### config.mk
export PLATFORM = ihp-sg13g2
export DESIGN_NAME = fifo_write_arbiter
export DESIGN_NICKNAME = d
export VERILOG_FILES = /design/src/rtl/fifo_write_arbiter.sv
export SDC_FILE = /design/constraint.sdc
export NUM_CORES = 1
export LEC_CHECK = 0
export ABC_CLOCK_PERIOD_IN_PS = 1370
export BUFFER_PORTS_ARGS = -buffer_cell sg13g2_buf_1
export CAP_MARGIN = 20
export CORE_MARGIN = 20
export CORE_UTILIZATION = 55
export DETAILED_ROUTE_END_ITERATION = 10
export HOLD_SLACK_MARGIN = 0.02
export MAX_ROUTING_LAYER = Metal4
export PLACE_DENSITY = 0.82
export SLEW_MARGIN = 10
export SYNTH_ARGS = -nofsm -noshare
export SYNTH_HDL_FRONTEND = slang
export SYNTH_SLANG_ARGS = --single-unit
### constraint.sdc
create_clock -name clk -period 1.37 [get_ports clk]
set_input_delay 0.137 -clock clk [delete_from_list [all_inputs] [get_ports clk]]
set_output_delay 0.137 -clock clk [all_outputs]
set_load 0.1 [all_outputs]
### src/rtl/fifo_write_arbiter.sv
// fifo_write_arbiter: round-robin arbiter that lets NREQ byte producers share
// one bit-serial CRC8 engine and one FIFO write port. Each granted byte is
// shifted into the CRC engine LSB first, then written to the FIFO, then the
// requester is acknowledged.
//
// All outputs are registered together with the state, so every output matches
// the state it belongs to. crc_en and fifo_we are also ANDed with enable, so a
// frozen cycle issues no shift and no write. The held state then re-issues
// that bit or write once enable returns.

module fifo_write_arbiter #(
  parameter int unsigned NREQ = 4,
  parameter int unsigned IDW  = 2
) (
  input  logic              clk,
  input  logic              reset,
  input  logic              enable,
  input  logic [NREQ-1:0]   req,
  input  logic [8*NREQ-1:0] req_data,
  output logic [NREQ-1:0]   ack,
  output logic              crc_bit,
  output logic              crc_en,
  input  logic              fifo_busy,
  output logic              fifo_we,
  output logic [7:0]        fifo_din,
  output logic [IDW-1:0]    fifo_src,
  output logic              idle,
  output logic [NREQ-1:0]   proto_err
);

  typedef enum logic [2:0] {
    StIdle,
    StShift,
    StWaitFifo,
    StWrite,
    StAck
  } state_e;

  state_e          state_q, state_d;
  logic [2:0]      idx_q, idx_d;       // bit of din_q being presented to the CRC
  logic [IDW-1:0]  rr_q, rr_d;         // round-robin search start
  logic [IDW-1:0]  gnt_q, gnt_d;       // granted requester id
  logic [7:0]      din_q, din_d;       // latched byte of the granted requester
  logic            drop_q, drop_d;     // granted requester released req too early

  logic            crc_bit_q, crc_bit_d;
  logic            crc_en_q, crc_en_d;
  logic            fifo_we_q, fifo_we_d;
  logic [NREQ-1:0] ack_q, ack_d;
  logic [NREQ-1:0] perr_q, perr_d;
  logic            idle_q, idle_d;

  logic            pick_valid;
  logic [IDW-1:0]  pick_id;
  logic [7:0]      pick_byte;
  int unsigned     cand;
  logic            req_g;

  // Request level of the currently granted requester.
  assign req_g = req[gnt_q];

  // Round-robin pick: first active request at or after rr_q, wrapping at NREQ.
  always_comb begin
    pick_valid = 1'b0;
    pick_id    = '0;
    pick_byte  = '0;
    cand       = 0;
    for (int unsigned i = 0; i < NREQ; i++) begin
      cand = 32'(rr_q) + i;
      if (cand >= NREQ) begin
        cand = cand - NREQ;
      end
      if (!pick_valid && req[cand]) begin
        pick_valid = 1'b1;
        pick_id    = IDW'(cand);
        pick_byte  = req_data[8*cand +: 8];
      end
    end
  end

  // State register and registered outputs; reset aborts any transaction.
  always_ff @(posedge clk) begin
    if (reset) begin
      state_q   <= StIdle;
      idx_q     <= '0;
      rr_q      <= '0;
      gnt_q     <= '0;
      din_q     <= '0;
      drop_q    <= 1'b0;
      crc_bit_q <= 1'b0;
      crc_en_q  <= 1'b0;
      fifo_we_q <= 1'b0;
      ack_q     <= '0;
      perr_q    <= '0;
      idle_q    <= 1'b1;
    end else begin
      state_q   <= state_d;
      idx_q     <= idx_d;
      rr_q      <= rr_d;
      gnt_q     <= gnt_d;
      din_q     <= din_d;
      drop_q    <= drop_d;
      crc_bit_q <= crc_bit_d;
      crc_en_q  <= crc_en_d;
      fifo_we_q <= fifo_we_d;
      ack_q     <= ack_d;
      perr_q    <= perr_d;
      idle_q    <= idle_d;
    end
  end

  // Next-state logic; enable=0 holds every piece of state.
  always_comb begin
    state_d = state_q;
    idx_d   = idx_q;
    rr_d    = rr_q;
    gnt_d   = gnt_q;
    din_d   = din_q;
    drop_d  = drop_q;
    if (enable) begin
      case (state_q)
        StIdle: begin
          if (pick_valid) begin
            state_d = StShift;
            idx_d   = '0;
            gnt_d   = pick_id;
            din_d   = pick_byte;
            drop_d  = 1'b0;
          end
        end
        StShift: begin
          if (idx_q == 3'd7) begin
            state_d = StWaitFifo;
          end else begin
            idx_d = idx_q + 3'd1;
          end
          if (!req_g) begin
            drop_d = 1'b1;
          end
        end
        StWaitFifo: begin
          if (!fifo_busy) begin
            state_d = StWrite;
          end
          if (!req_g) begin
            drop_d = 1'b1;
          end
        end
        StWrite: begin
          state_d = StAck;
          rr_d    = (gnt_q == IDW'(NREQ - 1)) ? '0 : gnt_q + IDW'(1);
          if (!req_g) begin
            drop_d = 1'b1;
          end
        end
        StAck: begin
          // An early drop spends exactly one cycle here with ack held low.
          if (drop_q || !req_g) begin
            state_d = StIdle;
          end
        end
        default: begin
          state_d = StIdle;
        end
      endcase
    end
  end

  // Output logic, derived from the upcoming state so outputs align with it.
  always_comb begin
    crc_en_d  = (state_d == StShift);
    crc_bit_d = crc_en_d ? din_d[idx_d] : 1'b0;
    fifo_we_d = (state_d == StWrite);
    idle_d    = (state_d == StIdle);
    ack_d     = '0;
    if ((state_d == StAck) && !drop_d) begin
      ack_d[gnt_d] = 1'b1;
    end
    perr_d = perr_q;
    if (drop_d) begin
      perr_d[gnt_d] = 1'b1;
    end
  end

  assign crc_bit   = crc_bit_q;
  assign crc_en    = crc_en_q & enable;
  assign fifo_we   = fifo_we_q & enable;
  assign fifo_din  = din_q;
  assign fifo_src  = gnt_q;
  assign ack       = ack_q;
  assign idle      = idle_q;
  assign proto_err = perr_q;

endmodule

Yosys cells after proc, flatten, opt, wreduce, memory -nomap -nowiden
Cells that the tools add are included.

Register bits after elaboration: 31. Output and inout bits: 22. Word-level logic and storage cells: 119.

Add/sub/neg operators: 9. Order comparisons: 12. Equality and inequality tests: 9. Shift-type cells: 4. Muxes and demuxes: 51. Bitwise operators: 5. Reductions and logical operators: 17.

Operators by type and width (count): $shiftx 32x33->8 (4); $lt 32x3->1 const B (4); $mux 32 (4); $mux 8 (7); $mux 3 (8); $mux 2 (8); $pmux 3 s5 (1); $mux 1 (14); $sub 3x3->4 const B (3); $bmux 1 s2 (5); $eq 3x2->1 const B (3); $eq 3x3->1 const B (3); $ge 3x3->1 const B (3); $add 2x2->3 const B (2); $eq 3x1->1 const B (2); $logic_not 3->1 (2); $lt 2x3->1 const B (2); $pmux 3 s2 (1); $logic_and 1x1->1 (5); $logic_not 1->1 (5); $lt 3x4->1 const B (1); $or 4x4->4 (1); $reduce_or 2->1 (2); $sub 2x3->4 const B (1); other kinds (14) (16).

Longest topological paths before layout
Gate-level depths: netlist (run 1).

Depth after elaboration: 22. Depth in mapped cells: 9.

Least setup slack after synthesis (run 1)
Ideal clock, no wire load.

Path kind: register to register. Start: reg gnt_q[0] (netlist: fifo_src[0]). End: reg crc_bit_q (netlist: crc_bit). Library setup time: 135 ps. Arrival time: 1331 ps. Slack: -96 ps. Cell stages (with the launch flop): 8. Path buffers: 0. Cells stage by stage: dfrbpq_1 > mux4_1 > nand3b_1 > a21oi_1 > nor2_1 > and3_1 > inv_1 > nor4_2.

Word-level cells in the longest chain between the ends: 10.

Ends and longest elaborated chain: start, declared (line 42) `logic [IDW-1:0] gnt_q, gnt_d;`; start signal, assigned (line 100) `gnt_q <= gnt_d;`; $bmux 1 s2 (line 60) `assign req_g = req[gnt_q];`; $mux 1 (implied by the code) (line 60); $logic_not 1->1 (line 158) `if (drop_q || !req_g) begin`; $logic_or 1x1->1 (line 158); $mux 3 (line 158); $pmux 3 s5 (line 121) `case (state_q)`; $mux 3 (line 120) `if (enable) begin`; $eq 3x1->1 (line 171) `crc_en_d = (state_d == StShift);`; $not 1->1 (no line); $reduce_or 2->1 (no line); end signal, assigned (line 103) `crc_bit_q <= crc_bit_d;`; end, declared (line 46) `logic crc_bit_q, crc_bit_d;`.

No other way between the ends. The select of a mux whose other input is x is not followed. A chain may end at the register's enable or synchronous reset.

Worst setup path in the final report (run 1)
Start: reg state_q[2]. End: reg crc_bit_q (netlist: crc_bit).

Word-level cells in the longest chain between the ends: 6. Elaborated cells on any way between the ends: 20.

Ends and longest elaborated chain: start, declared (line 39) `state_e state_q, state_d;`; start signal, assigned (line 84) `state_q <= StIdle;`; start signal, assigned (line 97) `state_q <= state_d;`; $eq 3x3->1, or another cell as far along (line 121); $pmux 3 s5 (line 121); $mux 3 (line 120); $eq 3x1->1 (line 171); $not 1->1 (no line); $reduce_or 2->1 (no line).

Parallel ways exist; a longest one is shown, timed or not. The select of a mux whose other input is x is not followed.

==> run summary, run 1 <==
Status -> completed
Starting Density -> 58.1%
Detailed Routing Iterations Pass 1 -> 4
Commonest cells after routing, fill and taps aside -> buf_1 (116), nor2_1 (35), tiehi (31)
Largest net degree at the start of global routing -> 9
DR vias/cell -> 5.72
Placer Congestion -> 0.650
Final setup fails -> 0
ANT nets after route -> 0
Vias in the first global route -> 2549
Peak VDD IR -> 5.29 mV
Clock Power Share -> 23.9%
Rel. slew slack -> 82.7%
Hold_buf cts -> 0
CTS tree -> built
Ant diodes -> 0
Hold WS -> 0.186 ns
Pleak -> 139 nW
Antenna violations before repair -> 0
CP most frequent cell -> mux2_1
Post-Syn Area -> 0.00422 sq mm
Fmax -> 0.761 GHz
Final Cycle Share -> 95.9%
Metal4 wire length -> 500 microns
Switching Fraction -> 22.6%
First-pass GRT wire length -> 15700 microns
Slowest-stage cell, CP -> a221oi_1
Total Die Area -> 0.0163 sq mm
Share of power burned in registers -> 58.9%
Via count -> 2547
Chip Height -> 128 microns
Clock Tree Buf Depth -> 2
Nets -> 480
Gate Count Post-Synth -> 290
Hpwl dp -> 7930 microns
Clk root buf -> buf_4
Cell Pwr Density -> 406 mW/mm^2
Hold Violations, Final -> 0
Setup CP Type -> reg -> reg
CP startpoint -> state_q[2]
Max_cap viols -> 0
Initial DRC Count -> 104
Seq cells post-synth -> 31
Number of port buffers -> 61
Metal3 Wirelength -> 3780 microns
Logic pwr share -> 17.3%
Worst Path Required -> 1.47 ns
Min cycle time layout -> 1.31 ns
Most common cell after layout, fill and taps aside -> buf_1
Inserted Clock Buffers -> 9
Footprint of the multi-input gates -> 0.00234 sq mm
Layout cell share with drive strength beyond 1 -> 9.89%
Area of the core -> 0.00726 sq mm
Final Power -> 2.17 mW
Slew @ Worst Pin -> 0.433 ns
Clock Skew -> 0.00677 ns
Hold Path Class -> in -> reg
Syn Area/Cell -> 14.6 sq um
Crit Path Max Fanout -> 7
DR DRC count -> 0
Critical Path Source Type -> flop
Fillers -> 388
Seq/Total Area, Yosys -> 36.0%
Total GRT Usage -> 11.9%
Clock latency on the worst-skew pair -> 0.22 ns
I/O pin count -> 62
Critical Path, Cell by Cell -> nand2b_2 -> o21ai_1 -> a221oi_1 -> buf_4 -> mux2_1 -> mux2_1 -> nor2_1 -> nor4_2
Reg2reg start -> state_q[2]
Crit path max-delay family -> compound AO/OA/AOI/OAI gates
Synth cell types -> 35
Worst hold start -> reset
WL Metal2 -> 5550 microns
Max Slew Vio Count -> 0
Critical Path AT -> 1.41 ns
Final Routed Wirelength -> 9830 microns
Buf/Inv on CP -> 1
Max H-tree Level -> 3
Area growth from synthesis to layout -> 26.8%
Total negative setup slack -> 0 ns
Reg clk slew, reported paths -> 0.04 ns
GRT overflow -> 0
NetSw -> 491 uW
Final Util -> 73.7%
P_int -> 1.68 mW
Critical Path Max Stage Delay -> 0.21 ns
Nature of the critical path endpoint -> flop
Cell Rows -> 22
CTS sink count -> 31
Well Taps -> 0
Seq. cell area -> 0.00153 sq mm
Max-fanout violation count -> 0
Total of warnings raised by yosys -> 1
Die X -> 128 microns
Routed len/inst -> 22.1 microns
-- metal layers --
metal,part of all wire (%),GRT usage (%)
Metal2,56,23.6
Metal5,0,-
Metal3,38,11.5
Metal4,5.1,0.587
-- area by class of cell --
type / instances / share of cell area, %
clock buffers: 15 / 3.26
clock inverters: 1 / 0.102
inverters: 15 / 1.53
multi-input cells: 225 / 43.7
flip-flops and latches: 31 / 28.6
tie cells: 31 / 4.20
repair buffers: 127 / 18.5
-- cell usage after synthesis, drive strengths merged --
| cell | number | area (sq um) |
|---|---|---|
| a21o | 8 | 102 |
| a21oi | 17 | 160 |
| a221oi | 12 | 174 |
| a22oi | 22 | 239 |
| and2 | 15 | 136 |
| and3 | 3 | 38.1 |
| buf | 18 | 288 |
| dfrbpq | 31 | 1520 |
| inv | 15 | 81.6 |
| mux2 | 12 | 218 |
| mux4 | 1 | 38.1 |
| nand2 | 20 | 145 |
| nand2b | 9 | 87.1 |
| nand3 | 6 | 54.4 |
| nand3b | 2 | 25.4 |
| nand4 | 4 | 43.5 |
| nor2 | 36 | 265 |
| nor2b | 7 | 70.8 |
| nor3 | 11 | 107 |
| nor4 | 5 | 87.1 |
| o21ai | 29 | 263 |
| or2 | 3 | 27.2 |
| or4 | 2 | 29.0 |
| tiehi | 1 | 7.26 |
| xnor2 | 1 | 14.5 |
-- registers in the layout (all words and copies together) (netlist names) --
| register | count |
|---|---|
| ack | 4 |
| crc_bit | 1 |
| crc_en_q | 1 |
| drop_q | 1 |
| fifo_din | 8 |
| fifo_src | 2 |
| fifo_we_q | 1 |
| idle | 1 |
| idx_q | 3 |
| proto_err | 4 |
| rr_q | 2 |
| state_q | 3 |
-- through the flow --
stage          std cells  cell area [sq um]  worst slack [ns]
2_1_floorplan        320               4440            0.0267
3_3_place_gp         411               5000           0.00927
3_5_place_dp         411               5000           -0.0524
4_1_cts              429               5190          0.000607
5_1_grt              445               5350           -0.0210
6_report             445               5350            0.0562
-- power by group through the flow --
stage	Combinational [mW]	Sequential [mW]	Clock (mW)
after global routing	0.408	1.28	0.569
final	0.375	1.28	0.519
after detailed placement	0.357	1.29	0
after CTS	0.362	1.28	0.528
after floorplan	0.185	1.37	0
after global placement	0.350	1.29	0
-- timing repair --
item / 4_1_cts / 5_1_grt
pin swaps: 1 / 8
setup buffers: 2 / 16
setup endpoints to repair: 1 / 14
gates resized for setup: 0 / 12
-- logic make-up (layout without fill, tap and decap cells) --
| group | count (synthesis) | count (layout) | share of synthesized area (%) |
|---|---|---|---|
| mux | 13 | 13 | 6.06 |
| buf+inv | 33 | 158 | 8.77 |
| flops | 31 | 31 | 36.0 |
| xor+xnor | 1 | 1 | 0.344 |
| simple gates | 123 | 123 | 26.4 |
| compound gates | 88 | 88 | 22.2 |
| other cells | 1 | 31 | 0.172 |
-- worst paths after layout --
check	endpoint	slack [ns]	depth (start not counted)
max	crc_bit	0.06	8
min	idx_q[2]	0.19	2
max reg2reg	crc_bit	0.06	8
min reg2reg	proto_err[0]	0.28	2
No activity file was read; power rests on OpenSTA's default activity.
==> run 2, diff against run 1 <==
--- a/config.mk
+++ b/config.mk
@@ -8,12 +8,12 @@
 export ABC_CLOCK_PERIOD_IN_PS = 1370
 export BUFFER_PORTS_ARGS = -buffer_cell sg13g2_buf_1
 export CAP_MARGIN = 20
+export CORE_ASPECT_RATIO = 0.5
 export CORE_MARGIN = 20
-export CORE_UTILIZATION = 55
+export CORE_UTILIZATION = 30
 export DETAILED_ROUTE_END_ITERATION = 10
 export HOLD_SLACK_MARGIN = 0.02
 export MAX_ROUTING_LAYER = Metal4
-export PLACE_DENSITY = 0.82
 export SLEW_MARGIN = 10
 export SYNTH_ARGS = -nofsm -noshare
 export SYNTH_HDL_FRONTEND = slang
==> constraint.sdc (replaced) <==
create_clock -name clk -period 1.37 [get_ports clk]
set_input_delay 0.274 -clock clk [delete_from_list [all_inputs] [get_ports clk]]
set_output_delay 0.274 -clock clk [all_outputs]
set_load 0.1 [all_outputs]
==> run 2 against run 1 <==
  * Combinational power up 5.6%
  * Largest cell class unchanged
  * Die area rose by 58%
  * Via count is 1.3% lower
  * Wire length up 4.2%
  * Power increased by 15%
  * Cell area grew 6.1%
  * Critical path type is now in -> reg
  * Highest routed layer unchanged
  * Critical path depth grew 2
  * Setup slack improved by 0.0072 ns
  * Hold slack better by 0.093 ns
  * Register-to-register slack better by 0.03 ns
==> run summary, run 2 (synthesis results as in run 1) <==
Status -> completed
Max-fanout violation count -> 0
DR vias/cell -> 5.33
Hold Path Class -> reg -> reg
Max H-tree Level -> 3
Reg clk slew, reported paths -> 0.03 ns
Critical Path, Cell by Cell -> buf_2 -> or4_1 -> nor3_2 -> a221oi_1 -> buf_2 -> buf_8 -> mux2_1 -> mux2_1 -> nor2_1 -> nor4_2
Clock Skew -> 0.00325 ns
Most common cell after layout, fill and taps aside -> buf_1
GRT overflow -> 0
Clock latency on the worst-skew pair -> 0.17 ns
Final Util -> 42.7%
Starting Density -> 31.7%
Peak VDD IR -> 6.66 mV
Critical Path AT -> 1.34 ns
ANT nets after route -> 0
Hpwl dp -> 8520 microns
Max Slew Vio Count -> 0
Cell Rows -> 21
Ant diodes -> 0
Total GRT Usage -> 7.57%
Largest register FFs -> 8
Pleak -> 496 nW
Slew @ Worst Pin -> 0.441 ns
Min cycle time layout -> 1.31 ns
Commonest cells after routing, fill and taps aside -> buf_1 (137), nor2_1 (33), tiehi (31)
Nets -> 507
Worst reg2reg path depth -> 9
Clock Tree Buf Depth -> 2
Critical Path Max Stage Delay -> 0.24 ns
Crit Path Max Fanout -> 8
Die X -> 208 microns
Detailed Routing Iterations Pass 1 -> 4
Final setup fails -> 0
Critical Path Source Type -> input port
Fmax -> 0.765 GHz
Seq. cell area -> 0.00152 sq mm
First-pass GRT wire length -> 16400 microns
Total negative setup slack -> 0 ns
Setup CP Type -> in -> reg
Total Die Area -> 0.0257 sq mm
Initial DRC Count -> 114
Antenna violations before repair -> 0
End of the critical path -> crc_bit
Clk root buf -> buf_8
Post-Place Cells -> 453
CTS sink count -> 31
Slowest-stage cell, CP -> or4_1
Footprint of the multi-input gates -> 0.00235 sq mm
Final instance area -> 0.00568 sq mm
Worst Path Required -> 1.40 ns
Max_cap viols -> 0
Number of port buffers -> 61
Largest net degree at the start of global routing -> 9
Area of the core -> 0.0133 sq mm
Dpl ws -> -0.107 ns
Via count -> 2515
Placer Congestion -> 0.592
Hold Violations, Final -> 0
Inserted Clock Buffers -> 9
Routed len/inst -> 21.7 microns
Chip Height -> 124 microns
Vias in the first global route -> 2694
Reg2reg start -> idx_q[0]
Worst reg-to-reg setup slack -> 0.09 ns
I/O pin count -> 62
Hold WS -> 0.279 ns
Final Cycle Share -> 95.4%
CTS tree -> built
Final Power -> 2.49 mW
Fillers -> 874
DR DRC count -> 0
CP startpoint -> req[2]
Non-Filler Instances -> 472
Layout cell share with drive strength beyond 1 -> 9.96%
Well Taps -> 0
Final worst slack -> 0.0634 ns
RR Endpoint -> crc_bit
Rel. slew slack -> 82.4%
DP Area -> 0.00535 sq mm
Nature of the critical path endpoint -> flop
Area growth from synthesis to layout -> 34.5%
Cell Pwr Density -> 439 mW/mm^2
Final Routed Wirelength -> 10200 microns
## run 2: worst min path at each step
stage	cells past startpoint	start	endpoint	slack [ns]
floorplan	2	idx_q[2]	idx_q[2]	0.33
global placement	2	proto_err[3]	proto_err[3]	0.27
detailed placement	2	proto_err[2]	proto_err[2]	0.27
CTS	2	proto_err[3]	proto_err[3]	0.28
global route	2	proto_err[1]	proto_err[1]	0.30
finish	2	proto_err[1]	proto_err[1]	0.28
## run 2: power by group
group          internal (mW)  switching, mW
Clock                  0.532          0.280
Sequential              1.26         0.0176
Combinational          0.148          0.248
Total                   1.94          0.546
## run 2: area by class of cell
cell class | instances | share of cell area (%)
Clock buffer | 15 | 4.51
Clock inverter | 1 | 0.0959
Inverter | 15 | 1.44
Multi-Input combinational cell | 225 | 41.3
Sequential cell | 31 | 26.8
Tie cell | 31 | 3.96
Timing Repair Buffer | 154 | 21.9
## run 2: what timing repair did
action	in CTS	in global routing
hold buffers	0	0
setup buffers	0	3
resized for setup	0	12
setup endpoints to repair	0	10
## run 2: layer usage
layer | wire length, microns | GRT usage [%] | share of wire [%]
Metal2 | 5520 | 13.3 | 54
Metal3 | 4580 | 9.01 | 45
Metal4 | 157 | 0 | 1.5
Metal5 | 0 | - | 0
## run 2: critical path, delay by kind of cell
kind                   cells  cell delay (ns)
muxes                      2             0.22
buffers and inverters      3             0.29
and+or+nand+nor            4             0.48
AOI/OAI and AO/OA          1             0.06
==> run 3, diff against run 2 <==
--- a/config.mk
+++ b/config.mk
@@ -6,7 +6,7 @@
 export NUM_CORES = 1
 export LEC_CHECK = 0
 export ABC_CLOCK_PERIOD_IN_PS = 1370
-export BUFFER_PORTS_ARGS = -buffer_cell sg13g2_buf_1
+export BUFFER_PORTS_ARGS = -buffer_cell sg13g2_buf_2
 export CAP_MARGIN = 20
 export CORE_ASPECT_RATIO = 0.5
 export CORE_MARGIN = 20
==> constraint.sdc (replaced) <==
create_clock -name clk -period 1.37 [get_ports clk]
set_input_delay 0.274 -clock clk [delete_from_list [all_inputs] [get_ports clk]]
set_output_delay 0.274 -clock clk [all_outputs]
set_load 0.02 [all_outputs]
==> run 3 against run 2 <==
  * Clock skew decreased by 0.0019 ns
  * Via count increased by 0.52%
  * Maximum frequency decreased by 1.9%
  * Setup slack got worse by 0.025 ns
  * Sequential share of layout area decreased by 0.20 points
  * Global-route usage decreased by 0.27 points
  * Wire length decreased by 1.7%
  * Count of clock-buffer cells in the layout decreased by 6
  * Hold slack got worse by 0.0042 ns
  * Combinational power decreased by 13%
  * First-iteration DRC count increased by 6.1%
  * Critical path depth increased by 1
==> run summary, run 3 (synthesis results as in run 1) <==
Slew @ Worst Pin -> 0.223 ns
Max_cap viols -> 0
Pleak -> 500 nW
Area growth from synthesis to layout -> 35.6%
Critical Path Source Type -> input port
Crit path max-delay family -> simple AND/OR/NAND/NOR gates
Max Slew Vio Count -> 0
Hold Violations, Final -> 0
DP Area -> 0.00540 sq mm
Buf/Inv on CP -> 4
Worst reg-to-reg setup slack -> 0.08 ns
Clk root buf -> buf_8
RR Endpoint -> crc_bit
Final worst slack -> 0.0380 ns
Status -> completed
Nets -> 508
Hpwl dp -> 8410 microns
Non-Filler Instances -> 467
Routed len/inst -> 21.6 microns
Vias in the first global route -> 2698
Final Power -> 2.36 mW
Final instance area -> 0.00572 sq mm
Max-fanout violation count -> 0
Via count -> 2528
Crit Path Max Fanout -> 6
Most common cell after layout, fill and taps aside -> buf_1
DR vias/cell -> 5.41
Total Die Area -> 0.0257 sq mm
Worst hold start -> reset
Critical Path Max Stage Delay -> 0.14 ns
Clock Tree Buf Depth -> 2
Largest register FFs -> 8
Ant diodes -> 0
First-pass GRT wire length -> 15900 microns
DR DRC count -> 0
Well Taps -> 0
Initial DRC Count -> 121
Reg2reg start -> state_q[2]
CTS tree -> built
ANT nets after route -> 0
Max H-tree Level -> 3
Worst Path Required -> 1.40 ns
Chip Height -> 124 microns
Cell Rows -> 21
Inserted Clock Buffers -> 9
Number of port buffers -> 61
Commonest cells after routing, fill and taps aside -> buf_1 (75), buf_2 (74), nor2_1 (34)
Hold_buf cts -> 0
Post-Place Cells -> 451
Starting Density -> 31.7%
Nature of the critical path endpoint -> flop
Layout cell share with drive strength beyond 1 -> 22.1%
Peak VDD IR -> 3.20 mV
Area of the core -> 0.0133 sq mm
Antenna violations before repair -> 0
Clock latency on the worst-skew pair -> 0.17 ns
Cell Pwr Density -> 412 mW/mm^2
Hold EP -> drop_q
CTS sink count -> 31
Final Routed Wirelength -> 10100 microns
Dpl ws -> -0.205 ns
Hold-critical path depth -> 2
Clock Skew -> 0.00139 ns
Fmax -> 0.751 GHz
GRT overflow -> 0
Final setup fails -> 0
Final Util -> 43.0%
Total GRT Usage -> 7.30%
Slowest-stage cell, CP -> a221oi_1
I/O pin count -> 62
Detailed Routing Iterations Pass 1 -> 4
Worst reg2reg path depth -> 9
Largest net degree at the start of global routing -> 9
Die X -> 208 microns
Min cycle time layout -> 1.33 ns
Rel. slew slack -> 91.1%
Final Cycle Share -> 97.2%
Reg clk slew, reported paths -> 0.02 ns
Placer Congestion -> 0.594
Setup CP Type -> in -> reg
Hold Path Class -> in -> reg
Critical Path AT -> 1.36 ns
Levels on crit path -> 11
CP startpoint -> req[3]
Critical Path, Cell by Cell -> buf_2 -> buf_8 -> o21ai_1 -> buf_1 -> and2_1 -> and2_1 -> nor3_1 -> a221oi_1 -> buf_2 -> nor3_2 -> nor4_2
[run 3: cell count changes in the layout (fill, tap and decap cells not counted)]
cell and change:
buf_8 -2, buf_2 +58, nor2_2 -1, nand2_2 -1, nor3_1 -1, buf_1 -62
nor3_2 +1, buf_4 +1, nand2_1 +1, nor2_1 +1
[run 3: power by group]
group	internal [mW]	switching, mW
sequential	1.26	0.0167
clock	0.482	0.248
combinational	0.164	0.179
[run 3: metrics by stage]
step | hold WS, ns | TNS (ns)
final | 0.275 | 0
after CTS | 0.267 | 0
after detailed placement | 0.274 | -1.23
after global routing | 0.278 | -0.00991
after global placement | 0.274 | -1.04
after floorplan | 0.322 | 0
[run 3: layout make-up]
| class | instances | area, sq um |
|---|---|---|
| Sequential cell | 31 | 1520 |
| Multi-Input combinational cell | 225 | 2350 |
| Inverter | 15 | 81.6 |
| Timing Repair Buffer | 155 | 1330 |
| Fill cell | 848 | 7580 |
| Tie cell | 31 | 225 |
| Clock inverter | 1 | 5.44 |
| Clock buffer | 9 | 212 |
[run 3: worst max path at each step]
stage                               to  slack [ns]
after floorplan                crc_bit        0.05
after global placement         crc_bit       -0.14
after detailed placement       crc_bit       -0.21
after CTS                 proto_err[0]       0.007
after global routing           crc_bit       -0.01
final                          crc_bit        0.04
[run 3: what timing repair did]
action / CTS / global route
endpoints found under the hold margin: 0 / 0
pin swaps: 1 / 6
gates resized for setup: 0 / 9
setup buffers: 2 / 4
endpoints found under the setup margin: 1 / 14
[run 3: routing by layer]
layer / wire (microns) / GRT usage (%) / part of all wire [%]
Metal5: 0 / - / 0
Metal2: 5360 / 12.6 / 53
Metal4: 110 / 0 / 1.1
Metal3: 4600 / 8.86 / 46
